[src/rtl/div_unit.sv]
// -----------------------------------------------------------------------------
// div_unit -- iterative 32-bit integer divider for the RV32M DIV/DIVU/REM/REMU
// instructions.
//
// A request is accepted in IDLE when start_i is high and flush_i is low. The
// operands, the operation and the destination register are captured at that
// edge.
//   * Divide-by-zero and signed overflow (0x80000000 / -1) finish at once: the
//     unit goes straight to DONE.
//   * Every other request runs 32 restoring shift-subtract iterations in CALC
//     on unsigned magnitudes. It then spends one cycle in DONE, where the
//     register-file write is presented.
//
// Ports
//   clk          in   1   clock, rising edge
//   rst_n        in   1   synchronous active-low reset
//   start_i      in   1   request a divide (looked at only in IDLE)
//   op_i         in   2   funct3[1:0]: 00 DIV, 01 DIVU, 10 REM, 11 REMU
//   dividend_i   in  32   rs1 operand
//   divisor_i    in  32   rs2 operand
//   rd_addr_i    in   5   destination register
//   flush_i      in   1   kill the operation in flight
//   busy_o       out  1   unit is in CALC or DONE
//   stall_o      out  1   pipeline hold request
//   rd_we_o      out  1   register-file write enable (one-cycle pulse)
//   rd_waddr_o   out  5   register-file write address
//   rd_data_o    out 32   quotient or remainder
// -----------------------------------------------------------------------------
module div_unit (
    input  logic        clk,
    input  logic        rst_n,
    input  logic        start_i,
    input  logic [1:0]  op_i,
    input  logic [31:0] dividend_i,
    input  logic [31:0] divisor_i,
    input  logic [4:0]  rd_addr_i,
    input  logic        flush_i,
    output logic        busy_o,
    output logic        stall_o,
    output logic        rd_we_o,
    output logic [4:0]  rd_waddr_o,
    output logic [31:0] rd_data_o
);

    typedef enum logic [1:0] {
        ST_IDLE = 2'b00,
        ST_CALC = 2'b01,
        ST_DONE = 2'b10
    } state_t;

    state_t      state_q,     state_d;
    logic [4:0]  cnt_q,       cnt_d;
    logic [31:0] rem_q,       rem_d;        // partial remainder
    logic [31:0] quo_q,       quo_d;        // dividend bits shift out, quotient bits shift in
    logic [31:0] dvs_q,       dvs_d;        // divisor magnitude
    logic        op_rem_q,    op_rem_d;     // 1: the result is the remainder
    logic        neg_quo_q,   neg_quo_d;
    logic        neg_rem_q,   neg_rem_d;
    logic [4:0]  rd_addr_q,   rd_addr_d;
    logic        rd_we_q,     rd_we_d;
    logic [4:0]  rd_waddr_q,  rd_waddr_d;
    logic [31:0] rd_data_q,   rd_data_d;

    // Decode of the incoming request.
    logic        is_signed_s;
    logic        dvd_neg_s;
    logic        dvs_neg_s;
    logic [31:0] dvd_mag_s;
    logic [31:0] dvs_mag_s;
    logic        div_zero_s;
    logic        ovf_s;
    logic        special_s;
    logic [31:0] special_res_s;
    logic        accept_s;

    // One restoring iteration, plus the signed final result.
    logic [32:0] shift_s;
    logic        ge_s;
    logic [31:0] rem_sub_s;
    logic [31:0] rem_nx_s;
    logic [31:0] quo_nx_s;
    logic [31:0] quo_fin_s;
    logic [31:0] rem_fin_s;

    // Two's-complement negation, used to turn signed operands into magnitudes
    // and to restore the sign of the results.
    function automatic logic [31:0] neg32(input logic [31:0] v);
        return 32'd0 - v;
    endfunction

    // Classify the request: operand signs and magnitudes, and the two cases
    // that finish without iterating.
    always_comb begin
        is_signed_s = ~op_i[0];
        dvd_neg_s   = is_signed_s & dividend_i[31];
        dvs_neg_s   = is_signed_s & divisor_i[31];
        dvd_mag_s   = dvd_neg_s ? neg32(dividend_i) : dividend_i;
        dvs_mag_s   = dvs_neg_s ? neg32(divisor_i)  : divisor_i;
        div_zero_s  = (divisor_i == 32'h0000_0000);
        ovf_s       = is_signed_s & (dividend_i == 32'h8000_0000)
                                  & (divisor_i  == 32'hFFFF_FFFF);
        special_s   = div_zero_s | ovf_s;
        if (op_i[1]) begin
            special_res_s = div_zero_s ? dividend_i : 32'h0000_0000;
        end else begin
            special_res_s = div_zero_s ? 32'hFFFF_FFFF : 32'h8000_0000;
        end
        accept_s = (state_q == ST_IDLE) & start_i & ~flush_i;
    end

    // Restoring step: shift in the next dividend bit and subtract the divisor
    // when it fits. Because rem_q < dvs_q, any difference that is kept is
    // below dvs_q, so a 32-bit wrapping subtraction gives it exactly.
    always_comb begin
        shift_s   = {rem_q, quo_q[31]};
        ge_s      = (shift_s >= {1'b0, dvs_q});
        rem_sub_s = shift_s[31:0] - dvs_q;
        rem_nx_s  = ge_s ? rem_sub_s : shift_s[31:0];
        quo_nx_s  = {quo_q[30:0], ge_s};
        quo_fin_s = neg_quo_q ? neg32(quo_nx_s) : quo_nx_s;
        rem_fin_s = neg_rem_q ? neg32(rem_nx_s) : rem_nx_s;
    end

    // Next-state and next-output logic of the IDLE/CALC/DONE controller.
    always_comb begin
        state_d    = state_q;
        cnt_d      = cnt_q;
        rem_d      = rem_q;
        quo_d      = quo_q;
        dvs_d      = dvs_q;
        op_rem_d   = op_rem_q;
        neg_quo_d  = neg_quo_q;
        neg_rem_d  = neg_rem_q;
        rd_addr_d  = rd_addr_q;
        rd_we_d    = 1'b0;
        rd_waddr_d = rd_waddr_q;
        rd_data_d  = rd_data_q;
        case (state_q)
            ST_IDLE: begin
                if (accept_s) begin
                    cnt_d     = 5'd0;
                    rem_d     = 32'h0000_0000;
                    quo_d     = dvd_mag_s;
                    dvs_d     = dvs_mag_s;
                    op_rem_d  = op_i[1];
                    neg_quo_d = dvd_neg_s ^ dvs_neg_s;
                    neg_rem_d = dvd_neg_s;
                    rd_addr_d = rd_addr_i;
                    if (special_s) begin
                        state_d    = ST_DONE;
                        rd_data_d  = special_res_s;
                        rd_waddr_d = rd_addr_i;
                        rd_we_d    = (rd_addr_i != 5'd0);
                    end else begin
                        state_d = ST_CALC;
                    end
                end else begin
                    state_d = ST_IDLE;
                end
            end
            ST_CALC: begin
                if (flush_i) begin
                    state_d = ST_IDLE;
                end else begin
                    rem_d = rem_nx_s;
                    quo_d = quo_nx_s;
                    cnt_d = cnt_q + 5'd1;
                    // A count of 31 means this edge does the 32nd iteration.
                    if (cnt_q == 5'd31) begin
                        state_d    = ST_DONE;
                        rd_data_d  = op_rem_q ? rem_fin_s : quo_fin_s;
                        rd_waddr_d = rd_addr_q;
                        rd_we_d    = (rd_addr_q != 5'd0);
                    end else begin
                        state_d = ST_CALC;
                    end
                end
            end
            ST_DONE: begin
                state_d = ST_IDLE;
            end
            default: begin
                state_d = ST_IDLE;
            end
        endcase
    end

    // All state and output registers; reset is synchronous and takes priority.
    always_ff @(posedge clk) begin
        if (!rst_n) begin
            state_q    <= ST_IDLE;
            cnt_q      <= 5'd0;
            rem_q      <= 32'h0000_0000;
            quo_q      <= 32'h0000_0000;
            dvs_q      <= 32'h0000_0000;
            op_rem_q   <= 1'b0;
            neg_quo_q  <= 1'b0;
            neg_rem_q  <= 1'b0;
            rd_addr_q  <= 5'd0;
            rd_we_q    <= 1'b0;
            rd_waddr_q <= 5'd0;
            rd_data_q  <= 32'h0000_0000;
        end else begin
            state_q    <= state_d;
            cnt_q      <= cnt_d;
            rem_q      <= rem_d;
            quo_q      <= quo_d;
            dvs_q      <= dvs_d;
            op_rem_q   <= op_rem_d;
            neg_quo_q  <= neg_quo_d;
            neg_rem_q  <= neg_rem_d;
            rd_addr_q  <= rd_addr_d;
            rd_we_q    <= rd_we_d;
            rd_waddr_q <= rd_waddr_d;
            rd_data_q  <= rd_data_d;
        end
    end

    // The write pulse is killed by a same-cycle flush. All status outputs are
    // held low while reset is asserted, even before the first reset edge.
    always_comb begin
        busy_o     = rst_n & (state_q != ST_IDLE);
        stall_o    = rst_n & ((state_q == ST_CALC) | (accept_s & ~special_s));
        rd_we_o    = rst_n & rd_we_q & ~flush_i;
        rd_waddr_o = rd_waddr_q;
        rd_data_o  = rd_data_q;
    end

endmodule
[config.mk]
export PLATFORM = ihp-sg13g2
export DESIGN_NAME = div_unit
export DESIGN_NICKNAME = d
export VERILOG_FILES = /design/src/rtl/div_unit.sv
export SDC_FILE = /design/constraint.sdc
export NUM_CORES = 1
export LEC_CHECK = 0
export ABC_AREA = 1
export BUFFER_PORTS_ARGS = -buffer_cell sg13g2_buf_2
export CAP_MARGIN = 25
export CORE_AREA = 20 20 285 288
export CTS_CLUSTER_SIZE = 8
export DETAILED_ROUTE_END_ITERATION = 6
export DIE_AREA = 0 0 305 308
export GPL_TIMING_DRIVEN = 1
export SYNTH_ARGS = -nofsm -noshare
export SYNTH_HDL_FRONTEND = slang
export SYNTH_SLANG_ARGS = --single-unit
[constraint.sdc]
create_clock -name clk -period 12 [get_ports clk]
set_input_delay 2.4 -clock clk [delete_from_list [all_inputs] [get_ports clk]]
set_output_delay 2.4 -clock clk [all_outputs]
set_load 0.02 [all_outputs]
[ihp-sg13g2_excerpts/config.mk]
# Excerpt of ihp-sg13g2/config.mk
# A value set with ?= is a default, which the design's own settings replace.
export DONT_USE_CELLS += \
sg13g2_lgcp_1 \
sg13g2_sighold \
sg13g2_slgcp_1 \
sg13g2_dfrbp_2
export MIN_ROUTING_LAYER    ?= Metal2
export MAX_ROUTING_LAYER    ?= Metal5
[ihp-sg13g2_excerpts/tech.lef]
# Excerpt of ihp-sg13g2/lef/sg13g2_tech.lef
LAYER Metal2
  TYPE ROUTING ;
  DIRECTION VERTICAL ;
  PITCH 0.48 ;
  WIDTH 0.20 ;
END Metal2
LAYER Metal3
  TYPE ROUTING ;
  DIRECTION HORIZONTAL ;
  PITCH 0.42 ;
  WIDTH 0.20 ;
END Metal3
LAYER Metal4
  TYPE ROUTING ;
  DIRECTION VERTICAL ;
  PITCH 0.48 ;
  WIDTH 0.20 ;
END Metal4
LAYER Metal5
  TYPE ROUTING ;
  DIRECTION HORIZONTAL ;
  PITCH 0.42 ;
  WIDTH 0.20 ;
END Metal5
# Excerpt of ihp-sg13g2/lef/sg13g2_stdcell.lef
SITE CoreSite
  CLASS CORE ;
  SIZE 0.48 BY 3.78 ;
END CoreSite
[ihp-sg13g2_excerpts/setRC.tcl]
# Excerpt of ihp-sg13g2/setRC.tcl
# kohm/um and pF/um, for estimates until the routed wires are extracted.
set_layer_rc -layer Metal2 -resistance 2.53519E-03 -capacitance 1.69121E-04
set_layer_rc -layer Metal3 -resistance 1.54329E-03 -capacitance 1.82832E-04
set_layer_rc -layer Metal4 -resistance 6.31424E-04 -capacitance 1.66454E-04
set_layer_rc -layer Metal5 -resistance 6.84051E-04 -capacitance 8.57431E-05
set_wire_rc -signal -resistance 2.07259E-03 -capacitance 1.73072E-04
set_wire_rc -clock -resistance 2.48603E-03 -capacitance 1.44812E-04
[ihp-sg13g2_excerpts/cells.lib]
/* Excerpt of the cell library that the flow read, with its values unchanged. It holds, for a
   selection of cell families, the type with the most instances after synthesis of the first run.
   Some cells of the worst setup path after synthesis of the first run are included. Some of that
   path's arcs have their delay table, with only the index points near the path's slews and loads.
   Further tables are examples, with their first few index points only. Everything else is left out.
   */
/* ihp-sg13g2/lib/sg13g2_stdcell_typ_1p20V_25C.lib */
library (sg13g2_stdcell_typ_1p20V_25C) {
  delay_model : table_lookup;
  capacitive_load_unit (1,pf);
  leakage_power_unit : "1pW";
  time_unit : "1ns";
  voltage_unit : "1V";
  nom_temperature : 25;
  nom_voltage : 1.2;
  operating_conditions (sg13g2_stdcell_typ_1p20V_25C) {
    process : 1;
    temperature : 25;
    voltage : 1.2;
  }
  power_lut_template (POWER_7x7ds1) {
    variable_1 : input_transition_time;
    variable_2 : total_output_net_capacitance;
  }
  lu_table_template (TIMING_DELAY_7x7ds1) {
    variable_1 : input_net_transition;
    variable_2 : total_output_net_capacitance;
  }
  cell (sg13g2_a21oi_1) {
    area : 9.072;
    cell_leakage_power : 114.477;
    pin (Y) {
      direction : "output";
      function : "!((A1*A2)+B1)";
      max_capacitance : 0.3;
      timing () {
        related_pin : "A1";
        timing_sense : negative_unate;
        timing_type : combinational;
        cell_fall (TIMING_DELAY_7x7ds1) {
          index_1 ("0.0186, 0.0966");
          index_2 ("0.001, 0.0234");
          values ( \
            "0.0394872, 0.134277", \
            "0.0686326, 0.176287" \
          );
        }
      }
      internal_power () {
        related_pin : "B1";
        rise_power (POWER_7x7ds1) {
          index_1 ("0.0186, 0.0966, 0.174");
          index_2 ("0.001, 0.0234");
          values ( \
            "0.00220478, 0.00264468", \
            "0.00214634, 0.00240001", \
            "0.00229774, 0.00232475" \
          );
        }
      }
    }
    pin (A1) {
      direction : "input";
      capacitance : 0.00301392;
    }
    pin (A2) {
      direction : "input";
      capacitance : 0.00304949;
    }
    pin (B1) {
      direction : "input";
      capacitance : 0.00287829;
    }
  }
  cell (sg13g2_and3_1) {
    area : 12.7008;
    pin (X) {
      direction : "output";
      function : "(A*B*C)";
      max_capacitance : 0.3;
      timing () {
        related_pin : "A";
        timing_sense : positive_unate;
        timing_type : combinational;
        cell_rise (TIMING_DELAY_7x7ds1) {
          index_1 ("0.0186, 0.0966");
          index_2 ("0.001, 0.0234");
          values ( \
            "0.0899004, 0.165508", \
            "0.1217, 0.197818" \
          );
        }
      }
    }
    pin (A) {
      direction : "input";
      capacitance : 0.00253572;
    }
    pin (B) {
      direction : "input";
      capacitance : 0.00251441;
    }
    pin (C) {
      direction : "input";
      capacitance : 0.00252248;
    }
  }
  cell (sg13g2_inv_1) {
    area : 5.4432;
    cell_leakage_power : 63.0032;
    pin (Y) {
      direction : "output";
      function : "!(A)";
      max_capacitance : 0.3;
      timing () {
        related_pin : "A";
        timing_sense : negative_unate;
        timing_type : combinational;
        cell_rise (TIMING_DELAY_7x7ds1) {
          index_1 ("0.0186, 0.0966");
          index_2 ("0.001, 0.0234");
          values ( \
            "0.0205647, 0.0848969", \
            "0.0398334, 0.127379" \
          );
        }
      }
    }
    pin (A) {
      direction : "input";
      capacitance : 0.00286745;
    }
  }
  cell (sg13g2_nand2_1) {
    area : 7.2576;
    cell_leakage_power : 81.2456;
    pin (Y) {
      direction : "output";
      function : "!(A*B)";
      max_capacitance : 0.3;
      internal_power () {
        related_pin : "B";
        rise_power (POWER_7x7ds1) {
          index_1 ("0.0186, 0.0966, 0.174");
          index_2 ("0.001, 0.0234");
          values ( \
            "0.00191815, 0.00206323", \
            "0.00176814, 0.00192937", \
            "0.00188254, 0.00186873" \
          );
        }
      }
    }
    pin (A) {
      direction : "input";
      capacitance : 0.00288593;
    }
    pin (B) {
      direction : "input";
      capacitance : 0.00297812;
    }
  }
  cell (sg13g2_nand3_1) {
    area : 9.072;
    pin (Y) {
      direction : "output";
      function : "!(A*B*C)";
      max_capacitance : 0.3;
      timing () {
        related_pin : "A";
        timing_sense : negative_unate;
        timing_type : combinational;
        cell_fall (TIMING_DELAY_7x7ds1) {
          index_1 ("0.0186, 0.0966, 0.174, 0.3294");
          index_2 ("0.001, 0.0234, 0.039");
          values ( \
            "0.0439296, 0.180243, 0.273306", \
            "0.0694206, 0.217081, 0.310674", \
            "0.0856332, 0.252329, 0.347774", \
            "0.108146, 0.311207, 0.416124" \
          );
        }
      }
    }
    pin (A) {
      direction : "input";
      capacitance : 0.00287977;
    }
    pin (B) {
      direction : "input";
      capacitance : 0.00300949;
    }
    pin (C) {
      direction : "input";
      capacitance : 0.00297917;
    }
  }
  cell (sg13g2_nor2_1) {
    area : 7.2576;
    pin (Y) {
      direction : "output";
      function : "!(A+B)";
      max_capacitance : 0.3;
      timing () {
        related_pin : "B";
        timing_sense : negative_unate;
        timing_type : combinational;
        cell_rise (TIMING_DELAY_7x7ds1) {
          index_1 ("0.0186, 0.0966");
          index_2 ("0.001, 0.0234");
          values ( \
            "0.0354437, 0.167884", \
            "0.0583183, 0.203188" \
          );
        }
      }
    }
    pin (A) {
      direction : "input";
      capacitance : 0.00304068;
    }
    pin (B) {
      direction : "input";
      capacitance : 0.00291906;
    }
  }
}
Cells and area after synthesis of the first run, for the excerpt's cell types
{ "synth_cell_usage": {"columns": ["cell_type", "count", "total_area_um2"], "rows": [
  ["a21oi_1", 288, 2612.7],
  ["nand2_1", 213, 1545.9],
  ["inv_1", 193, 1050.5],
  ["nor2_1", 183, 1328.1],
  ["nand3_1", 55, 499.0],
  ["and3_1", 3, 38.1],
  ["types not in the excerpt (27)", 758, 13679.7],
  ["total", 1693, 20754.0]
]} }

Cell delays on the worst setup path before layout of the first run
No wires, ideal clock.
{ "synth_launch": {"path_kind": "input to output", "input_arrival_ns": 2.4000} }
{ "synth_path_arcs": {"columns": ["cell_type", "arc", "edge_in_out", "input_transition_ns", "fanout", "load_pF", "arc_delay_ns"], "rows": [
  ["inv_1", "A -> Y", "fall -> rise", 0.0000, 4, 0.0128, 0.0469],
  ["nand3_1", "B -> Y", "rise -> fall", 0.0559, 2, 0.0051, 0.0910],
  ["nand2b_1", "A_N -> Y", "fall -> fall", 0.0697, 3, 0.0088, 0.1174],
  ["nor3_1", "C -> Y", "fall -> rise", 0.0658, 3, 0.0089, 0.1418],
  ["nand3_1", "A -> Y", "rise -> fall", 0.1535, 2, 0.0051, 0.1106],
  ["nand2b_1", "A_N -> Y", "fall -> fall", 0.0878, 2, 0.0083, 0.1227],
  ["nor2_2", "B -> Y", "fall -> rise", 0.0634, 3, 0.0089, 0.0696],
  ["inv_1", "A -> Y", "rise -> fall", 0.0617, 1, 0.0028, 0.0362],
  ["nor3_1", "C -> Y", "fall -> rise", 0.0237, 2, 0.0059, 0.1008],
  ["nand2_1", "A -> Y", "rise -> fall", 0.1132, 2, 0.0057, 0.0803],
  ["nor2_1", "B -> Y", "fall -> rise", 0.0607, 2, 0.0059, 0.0783],
  ["inv_1", "A -> Y", "rise -> fall", 0.0741, 1, 0.0028, 0.0398],
  ["(+13 left out)", null, null, null, null, null, null],
  ["inv_1", "A -> Y", "rise -> fall", 0.0918, 1, 0.0028, 0.0447],
  ["nor3_1", "C -> Y", "fall -> rise", 0.0294, 2, 0.0059, 0.1027],
  ["nand2_1", "A -> Y", "rise -> fall", 0.1139, 2, 0.0057, 0.0805],
  ["nor2_1", "B -> Y", "fall -> rise", 0.0608, 2, 0.0059, 0.0783],
  ["inv_1", "A -> Y", "rise -> fall", 0.0741, 1, 0.0028, 0.0398],
  ["nor2_1", "B -> Y", "fall -> rise", 0.0261, 2, 0.0059, 0.0670],
  ["inv_1", "A -> Y", "rise -> fall", 0.0681, 1, 0.0054, 0.0459],
  ["nor3_2", "C -> Y", "fall -> rise", 0.0323, 2, 0.0061, 0.0734],
  ["and3_1", "A -> X", "rise -> rise", 0.0775, 1, 0.0023, 0.1182],
  ["nand2b_1", "A_N -> Y", "rise -> rise", 0.0308, 2, 0.0052, 0.0696],
  ["nand2b_1", "A_N -> Y", "rise -> rise", 0.0413, 2, 0.0060, 0.0764],
  ["a21oi_1", "A1 -> Y", "rise -> fall", 0.0507, 1, 0.0200, 0.1364]
]} }
{ "synth_path_end": {"t_arrival_ns": 5.3146, "required_time_ns": 9.6000, "path_slack_ns": 4.2854} }

==> results.yml, run 1 <==
layout:
  diodes: 0
  drive_gt1_frac: 0.104
  seqCellArea_sq_mm: 0.00730
  fill_cells: 4693
  multiInputGateArea_sq_mm: 0.0116
  final_design_area_no_fill_sq_mm: 0.0245
  area_growth_pct: 18.0
  final_nets: 2100
  final_util: 0.350
worst_setup_path:
  start_kind: "input pin"
  cp.required_ns: 9.60
  path_class: "in -> out"
  worst_path_max_delay_cell: "nor3_1"
  crit_path_end_kind: "primary output"
  cp_max_fo: 4
  critical_path_arrival_ns: 6.32
  cpMostUsedCell: "inv_1"
  slowest_delay_ns: 0.29
clock_network:
  cts.htree.levels: 5
  clock_sinks: 149
  clockBufferDepth: 3
  clock_latency_ns: 0.38
  cts_resized: 0
  cts_setup_buffers: 0
  holdBufCountCts: 0
  cts_tree: "built"
  cts_buffers: 49
  cts.clk_slew.worst_paths_ns: 0.03
  cts-root-buf: "buf_8"
pwr:
  ir_worst_vdd_uv: 3190
  seq_power_share: 0.481
  switching_share: 0.211
  internal-power_mw: 1.15
  power.leakage_nw: 2930
  clkPwrFrac: 0.400
  switchingPower_mw: 0.310
  p_per_area_mw_per_mm2: 59.8
  p_comb_frac: 0.118
routing:
  wl_um: 50900
  antenna_left: 0
  vias: 11900
  wl_metal3_um: 21500
  wl_per_cell_um: 25.0
  wl_metal2_um: 27300
  drt-vias-per-instance: 5.84
  remaining_drc_errors: 0
  metal4WireLength_um: 2070
  drtIter0Drc: 653
  dr.pass1.iters: 5
logic_synthesis:
  ys_ff_latch: 149
  yosysSeqAreaShare: 0.352
  synth_comb_area_leader: "simple AND/OR/NAND/NOR gates"
  syn_inst: 1693
  yosys.area.top_type: "dfrbpq_1"
  synth_compound_area_frac: 0.241
  synth_xor_area_frac: 0.0713
  yosysWarningCount: 1
  synthMuxAreaShare: 0
  syn_area_per_cell_sq_um: 12.3
  ys_top_cells_by_area: "dfrbpq_1 (35%), a21oi_1 (13%), o21ai_1 (8.0%), nand2_1 (7.4%), nor2_1 (6.4%)"
  synth_top_area_frac: 0.352
  syn_area_sq_mm: 0.0208
  synth-simple-area-share: 0.244
  ys_types: 33
global_route:
  grt_pass1_wl_um: 77600
  gr-total-overflow: 0
  grt_start_max_net_pins: 17
  gr-usage-metal3: 0.107
  antenna_found_initial: 0
  grt.busiest_layer: "Metal2"
  grtUsagemetal4: 0.00316
  grtUsageTotal: 0.0699
  grt_pass1_vias: 11600
  gr-usage-metal2: 0.177
timing:
  min_period_over_period: 0.726
  rsz0062_at_grt: "false"
  max_slew.worst_pin.slew_ns: 0.447
  setup_tns_ns: 0
  drv_fanout: 1
  fin_hold_ws_ns: 0.289
  fin_skew_ns: 0.0104
  max_slew_margin: 0.822
  fin_crit_ns: 8.72
  hold_viol: 0
  timing.fmax_mhz: 115
  setup_viol: 0
  slew_violations: 0
placed_design:
  dpl_cell_area_sq_mm: 0.0229
  port_buffers: 114
  hpwl_um: 42100
  place_congestion: 0.537
outcome:
  status: "complete, but fails checks"
  failed_checks: "max-fanout violations"
floorplan:
  coreArea_sq_mm: 0.0700
  tap_cells: 0
  start_util: 0.297
  die_y_um: 308
  io_pins: 115
  rows: 70
  die-area_sq_mm: 0.0939
  die_w_um: 305
flow_run:
  cap_violations: 0
worst_hold_path:
  holdCritPathClass: "reg -> reg"
[power groups by stage]
stage,clock network [mW],registers (mW),logic (mW)
after global placement,0,0.710,0.166
after floorplan,0,0.706,0.124
after global routing,0.613,0.706,0.193
after detailed placement,0,0.711,0.170
final,0.587,0.705,0.173
after CTS,0.588,0.705,0.171
[through the flow]
step                      std cells  setup slack, ns  power (mW)
after floorplan                1841             4.29       0.830
after global placement         1974             3.44       0.877
after detailed placement       1974             3.33       0.881
after CTS                      2034             3.31        1.46
after global routing           2034             2.82        1.51
final                          2034             3.28        1.47
[registers in the layout (all words and copies together) (netlist names)]
signal and flops:
quo_q 32, state_q 2, rd_we_q 1, op_rem_q 1
rd_data_o 32, dvs_q 32, neg_quo_q 1, cnt_q 5
rem_q 32, rd_waddr_o 5, rd_addr_q 5, neg_rem_q 1
[worst max-delay path, delay by kind of cell]
kind            cells  cell delay, ns
buf+inv            11            0.76
simple gates       24            3.07
compound gates      1            0.09
[per-layer routing]
layer   part of all wire  vias up
Metal1                 -     6221
Metal2              0.54     5355
Metal5           0.00088        -
Metal3              0.42      294
Metal4             0.041        4
[cell families after synthesis]
logic type | after synthesis
AO/OA/AOI/OAI | 532
AND/OR/NAND/NOR | 612
buffers and inverters | 297
other | 1
flip-flops | 149
XOR/XNOR | 102
[synth_stat cells, drive strengths merged]
cell type,count
nand2,241
nor2b,22
tiehi,1
and2,6
a21o,31
nand2b,31
o21ai,184
nand4,15
dfrbpq,149
a21oi,290
xor2,19
nand3,55
nor2,187
nor4,6
or2,1
inv,197
nand3b,14
xnor2,83
nor3,31
and3,3
buf,100
a221oi,3
a22oi,24
[layout make-up]
type                            count  share of cell area
Multi-Input combinational cell   1246               0.472
Sequential cell                   149               0.298
Timing Repair Buffer              233              0.0775
Clock buffer                       49              0.0614
Inverter                          197              0.0445
Tie cell                          149              0.0442
Clock inverter                     11             0.00244
[final timing paths]
kind	startpoint	end	slack, ns	depth (start not counted)
min	cnt_q[2]	cnt_q[2]	0.29	2
min reg2reg	cnt_q[2]	cnt_q[2]	0.29	2
max	divisor_i[0]	stall_o	3.28	36
max reg2reg	dvs_q[0]	rd_data_o[28]	7.06	50
[cell usage in the layout, fill, tap and decap left out, types with 24 or more instances in the layout]
cell type	Yosys	final
buf_8	1	33
nor2_1	183	183
buf_2	12	114
buf_1	82	119
a21o_1	31	31
o21ai_1	184	184
xnor2_1	83	83
nand2_1	213	213
dfrbpq_1	149	149
nand2b_1	29	29
nand3_1	55	55
inv_1	193	204
a22oi_1	24	24
nand2_2	28	28
a21oi_1	288	288
tiehi	1	149
(Power assumes the default switching activity.)
==> inputs of run 2 (changes only) <==
--- a/config.mk
+++ b/config.mk
@@ -5,13 +5,13 @@
 export SDC_FILE = /design/constraint.sdc
 export NUM_CORES = 1
 export LEC_CHECK = 0
-export ABC_AREA = 1
+export ABC_AREA = 0
 export BUFFER_PORTS_ARGS = -buffer_cell sg13g2_buf_2
 export CAP_MARGIN = 25
-export CORE_AREA = 20 20 285 288
+export CORE_AREA = 20 20 311 314
 export CTS_CLUSTER_SIZE = 8
 export DETAILED_ROUTE_END_ITERATION = 6
-export DIE_AREA = 0 0 305 308
+export DIE_AREA = 0 0 331 334
 export GPL_TIMING_DRIVEN = 1
 export SYNTH_ARGS = -nofsm -noshare
 export SYNTH_HDL_FRONTEND = slang
==> constraint.sdc (replaced) <==
create_clock -name clk -period 7.45 [get_ports clk]
set_input_delay 1.49 -clock clk [delete_from_list [all_inputs] [get_ports clk]]
set_output_delay 1.49 -clock clk [all_outputs]
set_load 0.02 [all_outputs]
==> results.yml, run 2 <==
outcome:
  status: "complete, but fails checks"
  failed_checks: "max-fanout violations"
floorplan:
  die_w_um: 331
  die_y_um: 334
  io_pins: 115
  rows: 77
  coreArea_sq_mm: 0.0845
  start_util: 0.298
  die-area_sq_mm: 0.111
  tap_cells: 0
placed_design:
  hpwl_um: 51200
  place_congestion: 0.537
  dpl_cell_area_sq_mm: 0.0259
  port_buffers: 114
  placedCellCount: 2174
clock_network:
  clock_sinks: 149
  cts_setup_buffers: 0
  cts_buffers: 49
  cts.htree.levels: 5
  clock_latency_ns: 0.30
  clockBufferDepth: 3
  cts_tree: "built"
  cts_resized: 0
  holdBufCountCts: 0
  cts-root-buf: "buf_16"
  cts.clk_slew.worst_paths_ns: 0.02
routing:
  drt-vias-per-instance: 6.49
  antenna_left: 0
  drtIter0Drc: 1038
  wl_per_cell_um: 28.1
  vias: 14500
  wl_um: 62700
  dr.pass1.iters: 5
  remaining_drc_errors: 0
logic_synthesis:
  synth_flop_cell: "dfrbpq_1"
  syn_area_per_cell_sq_um: 12.4
  yosysMostFrequentCell: "nor2_1"
  synth_top_area_frac: 0.290
  synth_commonest_cells: "nor2_1 (271), buf_1 (203), nand2_1 (196), a21oi_1 (186), o21ai_1 (170)"
  ys_types: 39
  ys_ff_latch: 149
  yosys.area.top_type: "dfrbpq_1"
  ys_top_cells_by_area: "dfrbpq_1 (29%), nor2_1 (7.8%), xnor2_1 (6.9%), a21oi_1 (6.7%), o21ai_1 (6.1%)"
  yosysSeqAreaShare: 0.290
  yosysWarningCount: 1
  syn_area_sq_mm: 0.0252
  syn_inst: 2032
global_route:
  grt_pass1_vias: 13900
  grtUsageTotal: 0.0735
  grt_pass1_wl_um: 96200
  grt_start_max_net_pins: 17
  gr-total-overflow: 0
  antenna_found_initial: 0
layout:
  layout_common_cells: "nor2_1 (271), nand2_1 (196), a21oi_1 (186)"
  final_nets: 2300
  drive_gt1_frac: 0.0842
  fill_cells: 5643
  final_util: 0.333
  final_common_cell: "nor2_1"
  final_design_area_no_fill_sq_mm: 0.0282
  area_growth_pct: 11.9
  diodes: 0
  final_cell_count_no_fill: 2234
worst_setup_path:
  crit_chain: "buf_2, or4_1, nor4_2, nand4_1, nor4_2, nand3_1, nor3_2, nand4_1, nor4_2, nand4_1, nor4_1, a21oi_2, nand2_1, a21oi_1, buf_2"
  cp-startpoint: "dividend_i[1]"
  r2r_setup_slack_ns: 3.12
  start_kind: "input pin"
  crit_buf_inv: 2
  path_delay_family: "simple AND/OR/NAND/NOR gates"
  r2r_cells: 18
  critical_path_arrival_ns: 4.45
  worst_path_max_delay_cell: "nor4_1"
  slowest_delay_ns: 0.33
  r2r-start: "quo_q[31]"
  r2r_end: "rd_data_o[30]"
  crit_path_end_kind: "primary output"
  path_class: "in -> out"
  cp.required_ns: 5.96
  cp_max_fo: 4
  crit_end: "stall_o"
  cp.depth: 15
timing:
  fin_crit_ns: 5.94
  slew_violations: 0
  setup_tns_ns: 0
  drv_fanout: 1
  max_slew.worst_pin.slew_ns: 1.12
  hold_viol: 0
  timing.fmax_mhz: 168
  min_period_over_period: 0.798
  rsz0062_at_grt: "false"
  fin_skew_ns: 0.0161
  max_slew_margin: 0.552
  setup_viol: 0
pwr:
  power.leakage_nw: 3640
  p_per_area_mw_per_mm2: 104
  ir_worst_vdd_uv: 2620
flow_run:
  cap_violations: 0
worst_hold_path:
  holdCritPathClass: "reg -> reg"
[run 2: how the worst min path moves through the flow]
stage / startpoint / endpoint / depth (start not counted)
finish: dvs_q[10] / dvs_q[10] / 2
global route: rd_data_o[3] / rd_data_o[3] / 2
CTS: dvs_q[10] / dvs_q[10] / 2
detailed placement: dvs_q[10] / dvs_q[10] / 2
global placement: rd_data_o[3] / rd_data_o[3] / 2
floorplan: rd_addr_q[3] / rd_addr_q[3] / 2
[run 2: routing by layer]
metal   vias up  GRT usage  wire (um)
Metal5        -          0         33
Metal4        4    0.00567       4170
Metal3      577      0.109      26000
Metal2     6736      0.187      32500
Metal1     7173          -          -
[run 2: cell type report]
class | instances | area, sq um | area share
clock buffer | 49 | 2220 | 0.0789
clock inverter | 11 | 59.9 | 0.00213
inverter | 75 | 410 | 0.0146
multi-input combinational | 1526 | 14900 | 0.529
sequential | 149 | 7300 | 0.259
tie | 149 | 1080 | 0.0384
timing repair buffer | 275 | 2200 | 0.0782
[run 2: stage by stage]
stage	setup WS, ns	power [mW]	hold WS, ns
finish	1.51	2.93	0.297
global route	1.22	3.03	0.322
CTS	1.49	2.93	0.299
detailed placement	1.50	1.62	0.295
global placement	1.60	1.61	0.294
floorplan	2.30	1.53	0.286
[run 2: logic make-up after synthesis]
family          synth area share
compound gates             0.183
xor+xnor                  0.0900
buf+inv                    0.118
flops                      0.290
mux                      0.00433
other cells             0.000288
simple gates               0.314
[run 2: where the power goes]
part           internal (mW)  total [mW]  switching [mW]
logic                  0.178       0.484           0.306
registers               1.12        1.14          0.0227
clock network          0.956        1.31           0.349
[run 2: worst reg2reg max path, stage by stage (launching register included)]
cell	delay, ns
dfrbpq_1	0.28
nand2b_1	0.14
o21ai_1	0.13
o21ai_1	0.36
a21oi_1	0.17
a221oi_1	0.37
a221oi_1	0.33
buf_1	0.20
nand2b_1	0.21
buf_1	0.20
o21ai_1	0.29
and4_1	0.28
nand4_1	0.23
nor4_2	0.23
nand4_1	0.17
nand3b_1	0.22
and3_1	0.14
o21ai_1	0.15
a21oi_1	0.10
==> inputs of run 3 (changes only) <==
--- a/config.mk
+++ b/config.mk
@@ -5,13 +5,13 @@
 export SDC_FILE = /design/constraint.sdc
 export NUM_CORES = 1
 export LEC_CHECK = 0
-export ABC_AREA = 0
+export ABC_AREA = 1
 export BUFFER_PORTS_ARGS = -buffer_cell sg13g2_buf_2
 export CAP_MARGIN = 25
-export CORE_AREA = 20 20 311 314
+export CORE_AREA = 20 20 285 288
 export CTS_CLUSTER_SIZE = 8
 export DETAILED_ROUTE_END_ITERATION = 6
-export DIE_AREA = 0 0 331 334
+export DIE_AREA = 0 0 305 308
 export GPL_TIMING_DRIVEN = 1
 export SYNTH_ARGS = -nofsm -noshare
 export SYNTH_HDL_FRONTEND = slang
==> constraint.sdc (replaced) <==
create_clock -name clk -period 4.8 [get_ports clk]
set_input_delay 0.96 -clock clk [delete_from_list [all_inputs] [get_ports clk]]
set_output_delay 0.96 -clock clk [all_outputs]
set_load 0.02 [all_outputs]
==> results.yml, run 3 (synthesized netlist as in run 1, its figures left out) <==
global_route:
  gr-usage-metal3: 0.110
  grt_start_max_net_pins: 17
  gr-usage-metal2: 0.178
  grt.busiest_layer: "Metal2"
  antenna_found_initial: 0
  grt_pass1_vias: 12300
  grt_pass1_wl_um: 79600
  grtUsageTotal: 0.0712
  gr-total-overflow: 0
  grtUsagemetal4: 0.00477
timing:
  setup_viol: 2
  min_period_over_period: 1.09
  hold_viol: 0
  rsz0062_at_grt: "true"
  fin_crit_ns: 5.23
  max_slew_margin: 0.783
  max_slew.worst_pin.slew_ns: 0.545
  timing.fmax_mhz: 191
  drv_fanout: 1
  fin_skew_ns: 0.00524
  slew_violations: 0
  fin_ws_ns: -0.432
  fin_hold_ws_ns: 0.297
worst_setup_path:
  start_kind: "input pin"
  cp.required_ns: 5.05
  critical_path_arrival_ns: 5.48
  crit_path_end_kind: "flip-flop"
  worst_path_max_delay_cell: "nand3_1"
  cpMostUsedCell: "buf_1"
  path_class: "in -> reg"
  slowest_delay_ns: 0.16
  cp_max_fo: 2
routing:
  antenna_left: 0
  drt-vias-per-instance: 5.76
  wl_per_cell_um: 24.1
  remaining_drc_errors: 0
  drtIter0Drc: 675
  wl_um: 54300
  vias: 13000
  dr.pass1.iters: 5
layout:
  multiInputGateArea_sq_mm: 0.0118
  final_design_area_no_fill_sq_mm: 0.0266
  fill_cells: 4655
  final_nets: 2320
  drive_gt1_frac: 0.132
  diodes: 0
  layout_common_cells: "buf_1 (321), a21oi_1 (285), nand2_1 (201)"
  area_growth_pct: 28.0
  final_common_cell: "buf_1"
  seqCellArea_sq_mm: 0.00730
clock_network:
  clockBufferDepth: 3
  holdBufCountCts: 0
  cts.htree.levels: 5
  cts.clk_slew.worst_paths_ns: 0.03
  clock_latency_ns: 0.37
  cts_buffers: 49
  clock_sinks: 149
  cts_tree: "built"
  cts-root-buf: "buf_8"
floorplan:
  tap_cells: 0
  coreArea_sq_mm: 0.0700
  io_pins: 115
  start_util: 0.297
  die_w_um: 305
  die-area_sq_mm: 0.0939
  rows: 70
  die_y_um: 308
pwr:
  finalPower_mw: 3.70
  power.leakage_nw: 2810
  p_comb_frac: 0.129
  seq_power_share: 0.476
  p_per_area_mw_per_mm2: 139
  switchingPower_mw: 0.790
  ir_worst_vdd_uv: 6350
  switching_share: 0.213
  clkPwrFrac: 0.395
  internal-power_mw: 2.91
placed_design:
  place_congestion: 0.531
  dpl_cell_area_sq_mm: 0.0236
  port_buffers: 114
  post-place-ws_ns: -0.370
  hpwl_um: 42000
flow_run:
  cap_violations: 0
worst_hold_path:
  holdCritPathClass: "reg -> reg"
outcome:
  status: "complete, but fails checks"
  failed_checks: "max-fanout violations, negative setup slack"
run 3: changes by cell type in the layout (fill, tap and decap cells not counted), moves of 36 or more:
cell      delta
a221oi_1    -39
nor3_1      -63
nand2_2     +40
xnor2_1     -36
buf_1      +160
nor2_1     -105
buf_8       +41
inv_1       +96
a21oi_1     +99
run 3: per-layer routing:
layer,up-vias,routed length [um]
Metal1,6659,-
Metal2,5926,29100
Metal3,394,22400
Metal4,2,2710
Metal5,-,16
run 3: path summary, 6_finish.rpt:
| kind | end | slack (ns) | startpoint | depth (start not counted) |
|---|---|---|---|---|
| setup / recovery | quo_q[9] | -0.43 | dividend_i[2] | 60 |
| hold / removal | cnt_q[1] | 0.30 | cnt_q[1] | 2 |
| setup reg to reg | rd_data_o[1] | 0.31 | quo_q[31] | 61 |
| hold reg to reg | cnt_q[1] | 0.30 | cnt_q[1] | 2 |
run 3: through the flow:
step                      std cells  TNS, ns   util
after floorplan                1841        0      -
after global placement         2056   -0.244  0.337
after detailed placement       2056   -0.370  0.337
after CTS                      2146   -0.103  0.364
after global routing           2254    -1.63  0.380
final                          2254   -0.684  0.380
run 3: area by class of cell:
| type | instances | area share |
|---|---|---|
| tie cells | 149 | 0.0407 |
| clock buffers | 49 | 0.0566 |
| repair buffers | 453 | 0.139 |
| inverters | 197 | 0.0434 |
| multi-input cells | 1246 | 0.443 |
| clock inverters | 11 | 0.00225 |
| flip-flops and latches | 149 | 0.275 |
run 3: what timing repair did:
| action | in CTS | in global routing |
|---|---|---|
| setup endpoints to repair | 1 | 13 |
| pin swaps | 7 | 53 |
| setup buffers | 30 | 113 |
| resized for setup | 22 | 61 |
run 3: worst max-delay path, delay by kind of cell:
kind	cells	cell delay (ns)
xor gates and xnor gates	1	0.09
AOI/OAI and AO/OA	2	0.17
buffers and inverters	51	3.58
and+or+nand+nor	6	0.72
run 3: power groups by stage:
stage / combinational [mW] / sequential [mW] / clock, mW
4_1_cts: 0.439 / 1.76 / 1.47
5_1_grt: 0.527 / 1.77 / 1.53
3_5_place_dp: 0.435 / 1.78 / 0
3_3_place_gp: 0.426 / 1.78 / 0
6_report: 0.478 / 1.76 / 1.46
2_1_floorplan: 0.310 / 1.76 / 0
